### config.mk
export PLATFORM = asap7
export DESIGN_NAME = digit_scan_ctrl_flat
export DESIGN_NICKNAME = d
export VERILOG_FILES = /design/src/rtl/digit_scan_ctrl_pkg.sv /design/src/rtl/digit_scan_ctrl_if.sv /design/src/rtl/digit_scan_ctrl_finder.sv /design/src/rtl/digit_scan_ctrl.sv /design/src/flat_wrapper.sv
export SDC_FILE = /design/constraint.sdc
export NUM_CORES = 1
export LEC_CHECK = 0
export BUFFER_PORTS_ARGS = -buffer_cell BUFx2_ASAP7_75t_R
export CORE_MARGIN = 3
export CORE_UTILIZATION = 40
export CORNER = TC
export DETAILED_ROUTE_END_ITERATION = 6
export PLACE_DENSITY = 0.73
export SYNTH_ARGS = -nofsm -noshare
export SYNTH_HDL_FRONTEND = slang
export SYNTH_SLANG_ARGS = --single-unit
### constraint.sdc
# times in ps, capacitances in fF
create_clock -name clk -period 316 [get_ports clk]
set_input_delay 15.8 -clock clk [delete_from_list [all_inputs] [get_ports clk]]
set_output_delay 15.8 -clock clk [all_outputs]
set_load 5 [all_outputs]
### src/rtl/digit_scan_ctrl_pkg.sv
// Shared types and constants for the four-channel digit scan sequencer.
package scan_pkg;

    localparam int NUM_CH = 4;
    localparam int SEL_W  = 2;

    typedef enum logic [1:0] {
        ST_IDLE  = 2'd0,
        ST_BLANK = 2'd1,
        ST_SHOW  = 2'd2
    } scan_state_e;

    // Counter width able to hold max(dwell, blank) - 1, never narrower than one bit.
    function automatic int cnt_width(input int dwell, input int blank);
        int m;
        m = (dwell > blank) ? dwell : blank;
        return (m > 1) ? $clog2(m) : 1;
    endfunction

endpackage

### src/rtl/digit_scan_ctrl_if.sv
// Control/status bundle between a scan controller and whatever drives its run/mask inputs.
interface digit_scan_ctrl_if;
    import scan_pkg::*;

    logic              run;
    logic [NUM_CH-1:0] ch_mask;
    logic [SEL_W-1:0]  sel;
    logic              en;
    logic              frame_done;

    modport master (
        output run,
        output ch_mask,
        input  sel,
        input  en,
        input  frame_done
    );

    modport slave (
        input  run,
        input  ch_mask,
        output sel,
        output en,
        output frame_done
    );

endinterface

### src/rtl/digit_scan_ctrl_finder.sv
// Combinational search for the next enabled channel, either from index 0 or cyclically after cur.
module next_ch_finder
    import scan_pkg::*;
(
    input  logic [NUM_CH-1:0] ch_mask,
    input  logic [SEL_W-1:0]  cur,
    input  logic              incl,
    output logic [SEL_W-1:0]  nxt,
    output logic              wrap,
    output logic              none
);

    logic [SEL_W-1:0] idx;

    always_comb begin
        nxt  = '0;
        none = 1'b1;
        idx  = '0;
        // The cyclic search visits cur last, so a single-channel mask lands back on itself.
        for (int i = 0; i < NUM_CH; i++) begin
            idx = incl ? SEL_W'(i) : SEL_W'(cur + SEL_W'(i + 1));
            if (none && ch_mask[idx]) begin
                nxt  = idx;
                none = 1'b0;
            end
        end
        wrap = !incl && !none && (nxt <= cur);
    end

endmodule

### src/rtl/digit_scan_ctrl.sv
// Time-multiplexed channel sequencer: dwells on each enabled channel, blanking between them.
module digit_scan_ctrl
    import scan_pkg::*;
#(
    parameter int DWELL = 1000,
    parameter int BLANK = 4
) (
    input  logic              clk,
    input  logic              rst,
    digit_scan_ctrl_if.slave  bus
);

    localparam int CNT_W = cnt_width(DWELL, BLANK);
    localparam logic [CNT_W-1:0] DWELL_LAST = CNT_W'(DWELL - 1);
    localparam logic [CNT_W-1:0] BLANK_LAST = (BLANK > 0) ? CNT_W'(BLANK - 1) : '0;

    scan_state_e      state_q, state_d;
    logic [CNT_W-1:0] cnt_q, cnt_d;
    logic [SEL_W-1:0] sel_q, sel_d;
    logic             en_q, en_d;
    logic             frame_done_q, frame_done_d;

    logic [SEL_W-1:0] nxt_ch;
    logic             nxt_wrap;
    logic             nxt_none;
    logic             search_incl;

    // In IDLE the search restarts from channel 0; elsewhere it continues after sel.
    assign search_incl = (state_q == ST_IDLE);

    next_ch_finder u_finder (
        .ch_mask (bus.ch_mask),
        .cur     (sel_q),
        .incl    (search_incl),
        .nxt     (nxt_ch),
        .wrap    (nxt_wrap),
        .none    (nxt_none)
    );

    always_comb begin
        state_d      = state_q;
        cnt_d        = cnt_q;
        sel_d        = sel_q;
        en_d         = 1'b0;
        frame_done_d = 1'b0;

        unique case (state_q)
            ST_IDLE: begin
                if (bus.run && !nxt_none) begin
                    sel_d = nxt_ch;
                    cnt_d = '0;
                    if (BLANK == 0) begin
                        state_d = ST_SHOW;
                        en_d    = 1'b1;
                    end else begin
                        state_d = ST_BLANK;
                    end
                end
            end

            ST_BLANK: begin
                if (!bus.run) begin
                    state_d = ST_IDLE;
                    cnt_d   = '0;
                end else if (cnt_q == BLANK_LAST) begin
                    state_d = ST_SHOW;
                    cnt_d   = '0;
                    en_d    = 1'b1;
                end else begin
                    cnt_d = cnt_q + CNT_W'(1);
                end
            end

            ST_SHOW: begin
                if (!bus.run) begin
                    state_d = ST_IDLE;
                    cnt_d   = '0;
                end else if (cnt_q == DWELL_LAST) begin
                    cnt_d = '0;
                    // The mask is only consulted here, so a mid-dwell change never cuts the dwell short.
                    if (nxt_none) begin
                        state_d = ST_IDLE;
                    end else begin
                        sel_d        = nxt_ch;
                        frame_done_d = nxt_wrap;
                        if (BLANK == 0) begin
                            state_d = ST_SHOW;
                            en_d    = 1'b1;
                        end else begin
                            state_d = ST_BLANK;
                        end
                    end
                end else begin
                    cnt_d = cnt_q + CNT_W'(1);
                    en_d  = 1'b1;
                end
            end

            default: begin
                state_d = ST_IDLE;
                cnt_d   = '0;
            end
        endcase
    end

    always_ff @(posedge clk) begin
        if (rst) begin
            state_q      <= ST_IDLE;
            cnt_q        <= '0;
            sel_q        <= '0;
            en_q         <= 1'b0;
            frame_done_q <= 1'b0;
        end else begin
            state_q      <= state_d;
            cnt_q        <= cnt_d;
            sel_q        <= sel_d;
            en_q         <= en_d;
            frame_done_q <= frame_done_d;
        end
    end

    assign bus.sel        = sel_q;
    assign bus.en         = en_q;
    assign bus.frame_done = frame_done_q;

endmodule

### src/flat_wrapper.sv
// flat-port wrapper written by rule: the top's interface ports become plain ports
module digit_scan_ctrl_flat import scan_pkg::*;
#(
    parameter int DWELL = 1000,
    parameter int BLANK = 4
)
  (clk, rst, bus_run, bus_ch_mask, bus_sel, bus_en, bus_frame_done);
  digit_scan_ctrl_if bus_i ();
  input  logic clk;
  input  logic rst;
  input wire logic [$bits(bus_i.run)-1:0] bus_run;
  input wire logic [$bits(bus_i.ch_mask)-1:0] bus_ch_mask;
  output wire logic [$bits(bus_i.sel)-1:0] bus_sel;
  output wire logic [$bits(bus_i.en)-1:0] bus_en;
  output wire logic [$bits(bus_i.frame_done)-1:0] bus_frame_done;
  assign bus_i.run = bus_run;
  assign bus_i.ch_mask = bus_ch_mask;
  assign bus_sel = bus_i.sel;
  assign bus_en = bus_i.en;
  assign bus_frame_done = bus_i.frame_done;
  digit_scan_ctrl #(.DWELL(DWELL), .BLANK(BLANK)) u_core (.clk(clk), .rst(rst), .bus(bus_i));
endmodule
After elaboration in Yosys (flattened, before gate mapping)
Index checks and enable logic that the tools add are counted.
{"block": "totals", "regBits": 16, "latchBits": 0, "mem_bits_rw": 0, "rom_bits": 0, "input_bits": 7, "elab_cells": 83, "memories": 0}
{"block": "op_classes", "add_sub_neg": 4, "n_mul": 0, "n_div": 0, "n_lt_le_gt_ge": 5, "eq_ne": 10, "shift": 0, "mux": 43, "bitwise_logic": 3, "reduce_logical": 13}
{"operator": "2-to-1 mux 10 bit", "n": 5}
{"operator": "2-to-1 mux 2 bit", "n": 17}
{"operator": "one-hot mux 10 bit (3 select lines)", "n": 1}
{"operator": "2-to-1 mux 1 bit", "n": 13}
{"operator": "< comparator 2 x 3 -> 1 bit, second input constant", "n": 4}
{"operator": "adder 10 x 1 -> 10 bit, second input constant", "n": 1}
{"operator": "== test 10 bit, second input constant", "n": 1}
{"operator": "== test 10 x 2 -> 1 bit, second input constant", "n": 1}
{"operator": "binary-select mux 1 bit (select 2 bit)", "n": 4}
{"operator": "logical AND 1 bit", "n": 6}
{"operator": "!= test 3 x 2 -> 1 bit, second input constant", "n": 2}
{"operator": "one-hot mux 2 bit (3 select lines)", "n": 1}
{"operator": "AND reduction 5 bit", "n": 1}
{"operator": "OR reduction 5 bit", "n": 1}
{"operator": "adder 2 bit, second input constant", "n": 2}
{"operator": "!= test 2 x 1 -> 1 bit, second input constant", "n": 2}
{"operator": "!= test 2 bit, second input constant", "n": 2}
{"operator": "one-hot mux 2 bit (2 select lines)", "n": 1}
{"operator": "NOT 1 bit", "n": 3}
{"operator": "AND reduction 3 bit", "n": 1}
{"operator": "adder 2 x 1 -> 2 bit, second input constant", "n": 1}
{"operator": "== test 2 x 1 -> 1 bit, second input constant", "n": 1}
{"operator": "== test 2 bit, second input constant", "n": 1}
{"operator": "less-or-equal comparator 2 bit", "n": 1}
{"operator": "other kinds (4)", "n": 5}

Depth between registers and ports, before layout
Gate-level depths: netlist of run 1.
{"block": "logic_depth", "word_depth": 15, "depth_mapped": 9}

Modules after synthesis
From an unflattened synthesis of run 1, not the netlist that was laid out.
{"block": "hier_totals", "cells_unflattened": 152, "hier_area_um2": 17.860}
{"module": "digit_scan_ctrl", "n_inst": 1, "cells_each": 95, "area_per_inst_um2": 12.247}
{"module": "next_ch_finder", "n_inst": 1, "cells_each": 57, "area_per_inst_um2": 5.613}

Worst setup path after synthesis of run 1
No wires, ideal clock.
{"block": "synth_path", "path_type": "reg-to-reg", "from": "register u_core.state_q[1]", "to": "register u_core.cnt_q[8]", "arrival_ps": 299.4, "required_time_ps": 295.7, "path_slack_ps": -3.7, "path_stages_with_launch": 8, "n_path_buf": 0, "period_less_slack_ps": 319.7, "cell_sequence": "DFFHQNx1 -> NAND2x2 -> AOI21x1 -> OR5x1 -> OR3x1 -> OR3x1 -> NAND2x1 -> AND3x2"}
{"block": "synth_between", "elab_chain_cells": 14}
{"element": "from (decl)", "line_no": "digit_scan_ctrl.sv:17", "rtl": "scan_state_e state_q, state_d;"}
{"element": "from (signal assigned)", "line_no": "digit_scan_ctrl.sv:114", "rtl": "state_q <= state_d;"}
{"element": "logical NOT 2 bit", "line_no": "digit_scan_ctrl.sv:29, digit_scan_ctrl.sv:47"}
{"element": "2-to-1 mux 2 bit", "line_no": "digit_scan_ctrl_finder.sv:21", "rtl": "idx = incl ? SEL_W'(i) : SEL_W'(cur + SEL_W'(i + 1));"}
{"element": "binary-select mux 1 bit (select 2 bit)", "line_no": "digit_scan_ctrl_finder.sv:22", "rtl": "if (none && ch_mask[idx]) begin"}
{"element": "2-to-1 mux 1 bit (implied by the code)", "line_no": "digit_scan_ctrl_finder.sv:22"}
{"element": "2-to-1 mux 1 bit", "line_no": "digit_scan_ctrl_finder.sv:22"}
{"element": "logical AND 1 bit", "line_no": "digit_scan_ctrl_finder.sv:22"}
{"element": "2-to-1 mux 1 bit", "line_no": "digit_scan_ctrl_finder.sv:22"}
{"element": "logical AND 1 bit", "line_no": "digit_scan_ctrl_finder.sv:22"}
{"element": "2-to-1 mux 1 bit", "line_no": "digit_scan_ctrl_finder.sv:22"}
{"element": "logical AND 1 bit", "line_no": "digit_scan_ctrl_finder.sv:22"}
{"element": "2-to-1 mux 1 bit", "line_no": "digit_scan_ctrl_finder.sv:22"}
{"element": "logical NOT 1 bit", "line_no": "digit_scan_ctrl.sv:49", "rtl": "if (bus.run && !nxt_none) begin"}
{"element": "logical AND 1 bit", "line_no": "digit_scan_ctrl.sv:49"}
{"element": "!= test 2 x 1 -> 1 bit (no line)"}
{"element": "to (signal assigned)", "line_no": "digit_scan_ctrl.sv:115", "rtl": "cnt_q <= cnt_d;"}
{"element": "to (decl)", "line_no": "digit_scan_ctrl.sv:18", "rtl": "logic [CNT_W-1:0] cnt_q, cnt_d;"}
Several ways; a longest one is shown, not always the timed one. The select of a mux whose other input is x is not followed.
A chain may end at the register's enable or synchronous reset.

Final worst setup path of run 1
{"block": "layout_path", "from": "register u_core.state_q[1]", "to": "register u_core.frame_done_q (netlist: u_core.bus.frame_done)"}
{"block": "layout_between", "elab_chain_cells": 14}
{"element": "parallel branches: the longest is 14 deep, another holds less-or-equal comparator 2 bit"}
{"element": "to (signal assigned)", "line_no": "digit_scan_ctrl.sv:118", "rtl": "frame_done_q <= frame_done_d;"}
{"element": "to (decl)", "line_no": "digit_scan_ctrl.sv:21", "rtl": "logic frame_done_q, frame_done_d;"}
Parallel ways; which one is timed is not known. The select of a mux whose other input is x is not followed.

==> summary.txt, run 1 <==
STA
  • Worst Tran Pin Value: 90.9 ps
  • Min cycle time layout: 307 ps
  • Skew final: 3.24 ps
  • Setup_tns: 0 ps
  • Crit share post-route: 97.1%
  • Final hold violations: 0
  • Max_slew headroom: 71.6%
  • F_max: 3260 MHz
  • Final setup fails: 0
  • Unrepaired setup endpoints after global routing: false
  • Slew Limit Fails: 0

Route
  • Wire length on M2: 113 microns
  • Via density: 6.29
  • Via count: 1144
  • WL M4: 23 microns
  • DRT iter0 DRCs: 27
  • Routed WL: 280 microns
  • Average wire per standard cell: 1.54 microns
  • Post-route ant nets: 0
  • M3 WL: 123 microns
  • DRC: 0
  • DRT Pass-1 Iters: 2

CTS
  • CTS tree: done
  • Hold Buf Count CTS: 2
  • Clock sinks: 16
  • Post-CTS Setup Bufs: 0
  • Reg clk slew, reported paths: 30 ps
  • H-tree Lvls: 1
  • Root Buffer: BUFx2
  • CTS resizes: 0
  • Clock Latency Late Sink: 45 ps
  • CTS Buf Count: 3
  • Clock Tree Buf Depth: 2

Setup path
  • CP required: 350 ps
  • First element of the critical path: u_core.state_q[1]
  • Crit-path max FO: 11
  • Crit path arrival time: 341 ps
  • Startpoint Class: flop
  • CP Class: reg2reg
  • Reg2Reg Launch Point: u_core.state_q[1]
  • Crit. End Element: flop

GRT
  • Total grt overflow: 0
  • Vias in the first global route: 1035
  • GR Util All Layers: 2.28%
  • First-pass GRT wire length: 453 microns
  • Largest net degree at the start of global routing: 12

Final layout
  • Core Util, Final: 51.2%
  • Final nets: 148
  • Area Growth Syn to Fin: 16.5%
  • Antenna Cells: 0
  • Fillcell total: 178
  • Share of layout cells above drive strength 1: 35.7%

Power
  • Sequential share of power: 48.9%
  • P_sw: 39.7 uW
  • Maximum VDD drop: 1.51 mV
  • P_int: 92.0 uW
  • Comb power frac: 24.3%
  • Clk pwr share: 26.9%
  • P_leak: 0.0146 uW
  • Pwr Density: 7440 mW/mm^2
  • Sw Share: 30.1%

Floorplan
  • Die area: 148 sq um
  • Placeable Area: 34.6 sq um
  • Die Ht: 12.2 microns
  • Die width: 12.2 microns
  • Rows: 21
  • Ports: 11
  • Initial core utilization: 44.0%

Synth
  • Seq/Total Area, Yosys: 30.7%
  • Synth top area share: 30.7%
  • Post-synthesis cell count: 123
  • Synthesized cell area: 15.2 sq um
  • Synth unique cells: 31
  • Most frequent cell after synthesis: DFFHQNx1
  • Area contributors post-synth: DFFHQNx1, NAND2x1, AND3x1
  • Post-synth ARST share: 0%
  • Synth cell count leaders: DFFHQNx1, NAND2x1, AND3x1, INVx1, OR2x2
  • Syn. warnings: 1
  • Mapped Nets: 130
  • Prevailing post-synth register cell: DFFHQNx1
  • Post-synth top area cell: DFFHQNx1
  • Syn_area_per_cell: 0.124 sq um
  • #FFs+latches synth: 16

Min path
  • Hold WC Path Type: in2reg
  • Hold Path Origin: bus_run

Run
  • Number of max-cap violations: 0

Placed design
  • Dpl hpwl: 227 microns
  • GPL Wtd Cong: 0.492
  • Port-buffer cells: 10

Status
  • Status: complete, no violations
==> registers in the layout, indices dropped and copies added (netlist names) <==
signal / count
u_core.cnt_q: 10
u_core.bus.sel: 2
u_core.state_q: 2
u_core.bus.en: 1
u_core.bus.frame_done: 1
==> area by class of cell <==
type                       count  area (sq um)  area share [%]
tap                           42          1.22            6.91
multi-input combinational     91          9.64            54.4
sequential                    16          4.68            26.4
inverter                      12         0.525            2.96
clock buffer                   4         0.335            1.89
timing repair buffer          17          1.31            7.41
==> through the flow <==
stage	std cells	cell area (sq um)	setup slack, ps	power (uW)	hold WS, ps
after floorplan	123	15.2	0.532	92.7	10.5
after global placement	176	17.2	14.0	98.1	33.2
after detailed placement	176	17.2	9.89	98.4	32.9
after CTS	182	17.7	10.1	132	9.83
after global routing	182	17.7	3.11	137	7.25
final	182	17.7	9.11	132	10.6
==> power groups by stage <==
stage	clock network [uW]	logic [uW]	registers (uW)
2_1_floorplan	0	27.7	65.0
3_3_place_gp	0	31.2	67.0
3_5_place_dp	0	31.5	67.0
4_1_cts	36.0	32.0	64.4
5_1_grt	38.7	33.6	64.5
6_report	35.4	32.0	64.4
==> layer usage <==
metal / vias up / GRT usage [%] / part of all wire (%)
M7: - / 0 / 0
M6: 0 / 0 / 0
M5: 0 / 1.22 / 7.1
M4: 12 / 1.17 / 8.2
M3: 52 / 3.79 / 44
M2: 602 / 5.06 / 40
M1: 478 / - / -
==> cells in the final DEF, fill, tap and decap left out, types with 2 or more instances in the layout <==
cell,synthesis,layout
BUFx3,1,5
AND2x2,4,4
AND4x1,2,2
NOR3x1,2,2
AND5x1,4,4
OA31x2,2,2
XOR2x2,2,2
AND3x1,12,12
OR2x2,7,7
AO21x1,5,5
NAND2x1,13,13
NOR2x1,2,2
OA211x2,6,6
BUFx2,2,15
AOI21x1,4,4
INVx1,12,12
OA21x2,4,4
OAI21x1,4,4
DFFHQNx1,16,15
OR3x1,6,6
OR4x1,2,2
AO22x1,2,2
==> worst paths after layout <==
check	slack, ps	cells past startpoint	end
max	9	8	u_core.bus.frame_done
min	11	2	u_core.state_q[1]
max reg2reg	9	8	u_core.bus.frame_done
min reg2reg	70	2	u_core.cnt_q[8]
==> worst max-delay path, stage by stage, from the launching register on <==
cell      delay [ps]
DFFHQNx2          70
NAND2x2           20
BUFx3             33
AO21x1            31
OA21x2            29
OA31x2            29
AND3x1            31
OA22x2            26
OA211x2           25
==> kinds of logic after synthesis <==
| group | after synthesis | synth area share [%] |
|---|---|---|
| AO/OA/AOI/OAI | 32 | 25.7 |
| XOR/XNOR | 2 | 2.11 |
| buffers and inverters | 16 | 5.94 |
| AND/OR/NAND/NOR | 57 | 35.6 |
| flip-flops | 16 | 30.7 |
Power figures use the tool's default switching activity.
==> run 2: changes to the inputs <==
--- a/config.mk
+++ b/config.mk
@@ -5,12 +5,12 @@
 export SDC_FILE = /design/constraint.sdc
 export NUM_CORES = 1
 export LEC_CHECK = 0
-export BUFFER_PORTS_ARGS = -buffer_cell BUFx2_ASAP7_75t_R
 export CORE_MARGIN = 3
-export CORE_UTILIZATION = 40
+export CORE_UTILIZATION = 55
 export CORNER = TC
 export DETAILED_ROUTE_END_ITERATION = 6
-export PLACE_DENSITY = 0.73
+export DONT_BUFFER_PORTS = 1
+export PLACE_DENSITY = 0.87
 export SYNTH_ARGS = -nofsm -noshare
 export SYNTH_HDL_FRONTEND = slang
 export SYNTH_SLANG_ARGS = --single-unit
==> run 2 against run 1 <==
  * Cell count fell by 6.0%
  * Die area fell by 14%
  * Via count fell by 0.26%
  * Critical path depth did not move
  * Clock skew rose by 0.80 ps
  * Combinational power fell by 4%
  * Utilization rose by 17 points
  * Sequential share of layout area rose by 0.83 points
==> summary.txt, run 2 (synthesis gave the netlist of run 1 again) <==
Status
  • Status: complete, no violations (unchanged)

Power
  • P_leak: 0.0143 uW (was 0.0146 uW)
  • Pwr Density: 7330 mW/mm^2 (was 7440 mW/mm^2)
  • Overall power: 126 uW (was 132 uW)
  • Maximum VDD drop: 3.68 mV (was 1.51 mV)

Route
  • Post-route ant nets: 0 (unchanged)
  • Via count: 1141 (was 1144)
  • DR top layer: M5 (unchanged)
  • M3 WL: 124 microns (was 123 microns)
  • DRT Pass-1 Iters: 2 (unchanged)
  • DRC: 0 (unchanged)
  • Via density: 6.67 (was 6.29)
  • DRT iter0 DRCs: 26 (was 27)
  • Routed WL: 278 microns (was 280 microns)
  • Wire length on M2: 104 microns (was 113 microns)
  • Average wire per standard cell: 1.63 microns (was 1.54 microns)
  • WL M4: 36 microns (was 23 microns)

CTS
  • CTS resizes: 0 (unchanged)
  • H-tree Lvls: 1 (unchanged)
  • Clock Tree Buf Depth: 2 (unchanged)
  • Root Buffer: BUFx2 (unchanged)
  • Clock sinks: 16 (unchanged)
  • Clock Latency Late Sink: 44 ps (was 45 ps)
  • CTS Buf Count: 3 (unchanged)
  • CTS tree: done (unchanged)
  • Hold Buf Count CTS: 4 (was 2)
  • Reg clk slew, reported paths: 29 ps (was 30 ps)
  • Post-CTS Setup Bufs: 0 (unchanged)

Floorplan
  • Placeable Area: 25.2 sq um (was 34.6 sq um)
  • Rows: 18 (was 21)
  • Die area: 127 sq um (was 148 sq um)
  • Die Ht: 11.3 microns (was 12.2 microns)
  • Die width: 11.3 microns (was 12.2 microns)
  • Initial core utilization: 60.4% (was 44.0%)
  • Ports: 11 (unchanged)

GRT
  • First-pass GRT wire length: 461 microns (was 453 microns)
  • Largest net degree at the start of global routing: 12 (unchanged)
  • Vias in the first global route: 1043 (was 1035)
  • Total grt overflow: 0 (unchanged)
  • GR Util All Layers: 2.71% (was 2.28%)

Setup path
  • First element of the critical path: u_core.state_q[1] (unchanged)
  • Crit-path max FO: 11 (unchanged)
  • Startpoint Class: flop (unchanged)
  • CP required: 349 ps (was 350 ps)
  • Worst flop-to-flop path endpoint: u_core.bus.frame_done (unchanged)
  • CP Class: reg2reg (unchanged)
  • Crit. End Element: flop (unchanged)
  • Flop2flop setup slack: 10 ps (was 9 ps)
  • Worst-case reg-to-reg path depth: 8 (unchanged)
  • Crit path arrival time: 339 ps (was 341 ps)
  • Reg2Reg Launch Point: u_core.state_q[1] (unchanged)

Run
  • Number of max-cap violations: 0 (unchanged)

Final layout
  • Commonest non-fill, non-tap cell in the layout: DFFHQNx1
  • Area Growth Syn to Fin: 12.9% (was 16.5%)
  • Flip-flop count of the largest register after layout: 10 (unchanged)
  • Final nets: 143 (was 148)
  • Largest Register: u_core.cnt_q (unchanged)
  • Antenna Cells: 0 (unchanged)
  • Share of layout cells above drive strength 1: 33.3% (was 35.7%)
  • Most frequent cells in the layout: DFFHQNx1, NAND2x1, INVx1, AND3x1 (was BUFx2, DFFHQNx1, NAND2x1)

STA
  • Worst Tran Pin Value: 93.3 ps (was 90.9 ps)
  • Unrepaired setup endpoints after global routing: false (unchanged)
  • Max_slew headroom: 70.8% (was 71.6%)
  • Min cycle time layout: 306 ps (was 307 ps)
  • Setup_tns: 0 ps (unchanged)
  • Slew Limit Fails: 0 (unchanged)
  • Skew final: 4.04 ps (was 3.24 ps)
  • F_max: 3260 MHz (about the same)
  • Final setup fails: 0 (unchanged)
  • Final hold violations: 0 (unchanged)
  • Crit share post-route: 96.9% (was 97.1%)

Placed design
  • Dpl hpwl: 233 microns (was 227 microns)
  • GPL Wtd Cong: 0.489 (was 0.492)
  • Port-buffer cells: 0 (was 10)

Min path
  • Hold depth: 2 (unchanged)
  • Hold Path Origin: rst (was bus_run)
  • WHS Endpoint: u_core.bus.sel[1] (was u_core.state_q[1])
  • Hold WC Path Type: in2reg (unchanged)
[run 2: changes by cell type in the layout (fill, tap and decap cells not counted)]
cell	delta
BUFx4f	-1
BUFx2	-7
BUFx3	+3
[run 2: report_power, final]
part           switching [uW]  total [uW]  internal [uW]
Clock                    18.1        31.0           12.9
Sequential               2.75        64.1           61.4
Combinational            16.0        30.8           14.7
[run 2: worst max-delay path, stage by stage (launching register included)]
cell,delay [ps]
DFFHQNx2,70
NAND2x2,20
BUFx3,33
AO21x1,31
OA21x2,29
OA31x2,29
AND3x1,31
OA22x2,27
OA211x2,25
[run 2: per-layer routing]
layer	vias up	GRT usage (%)
M2	594	5.95
M7	-	0
M5	0	0.676
M3	70	4.88
M4	9	1.72
M6	0	0
M1	468	-
[run 2: worst max path at each step]
stage                       endpoint  slack (ps)
6_report       u_core.bus.frame_done          10
5_1_grt        u_core.bus.frame_done           3
4_1_cts        u_core.bus.frame_done          11
3_5_place_dp   u_core.bus.frame_done           9
3_3_place_gp   u_core.bus.frame_done          15
2_1_floorplan        u_core.cnt_q[8]         0.5
[run 2: final cells by class]
| class | instances | area (sq um) |
|---|---|---|
| Multi-Input combinational cell | 91 | 9.64 |
| Fill cell | 127 | 8.02 |
| Sequential cell | 16 | 4.68 |
| Tap cell | 36 | 1.05 |
| Timing Repair Buffer | 12 | 0.991 |
| Inverter | 12 | 0.525 |
| Clock buffer | 4 | 0.292 |
[run 2: stage by stage]
stage / hold WS (ps) / cells / instance area, sq um / utilization (%) / worst slack [ps]
finish: 1.87 / 171 / 17.2 / 68.2 / 9.70
global placement: 12.1 / 163 / 16.6 / 65.9 / 14.8
floorplan: 10.5 / 123 / 15.2 / - / 0.532
CTS: 1.08 / 171 / 17.2 / 68.2 / 10.9
global route: 0.857 / 171 / 17.2 / 68.2 / 2.88
detailed placement: 12.2 / 163 / 16.6 / 65.9 / 9.19
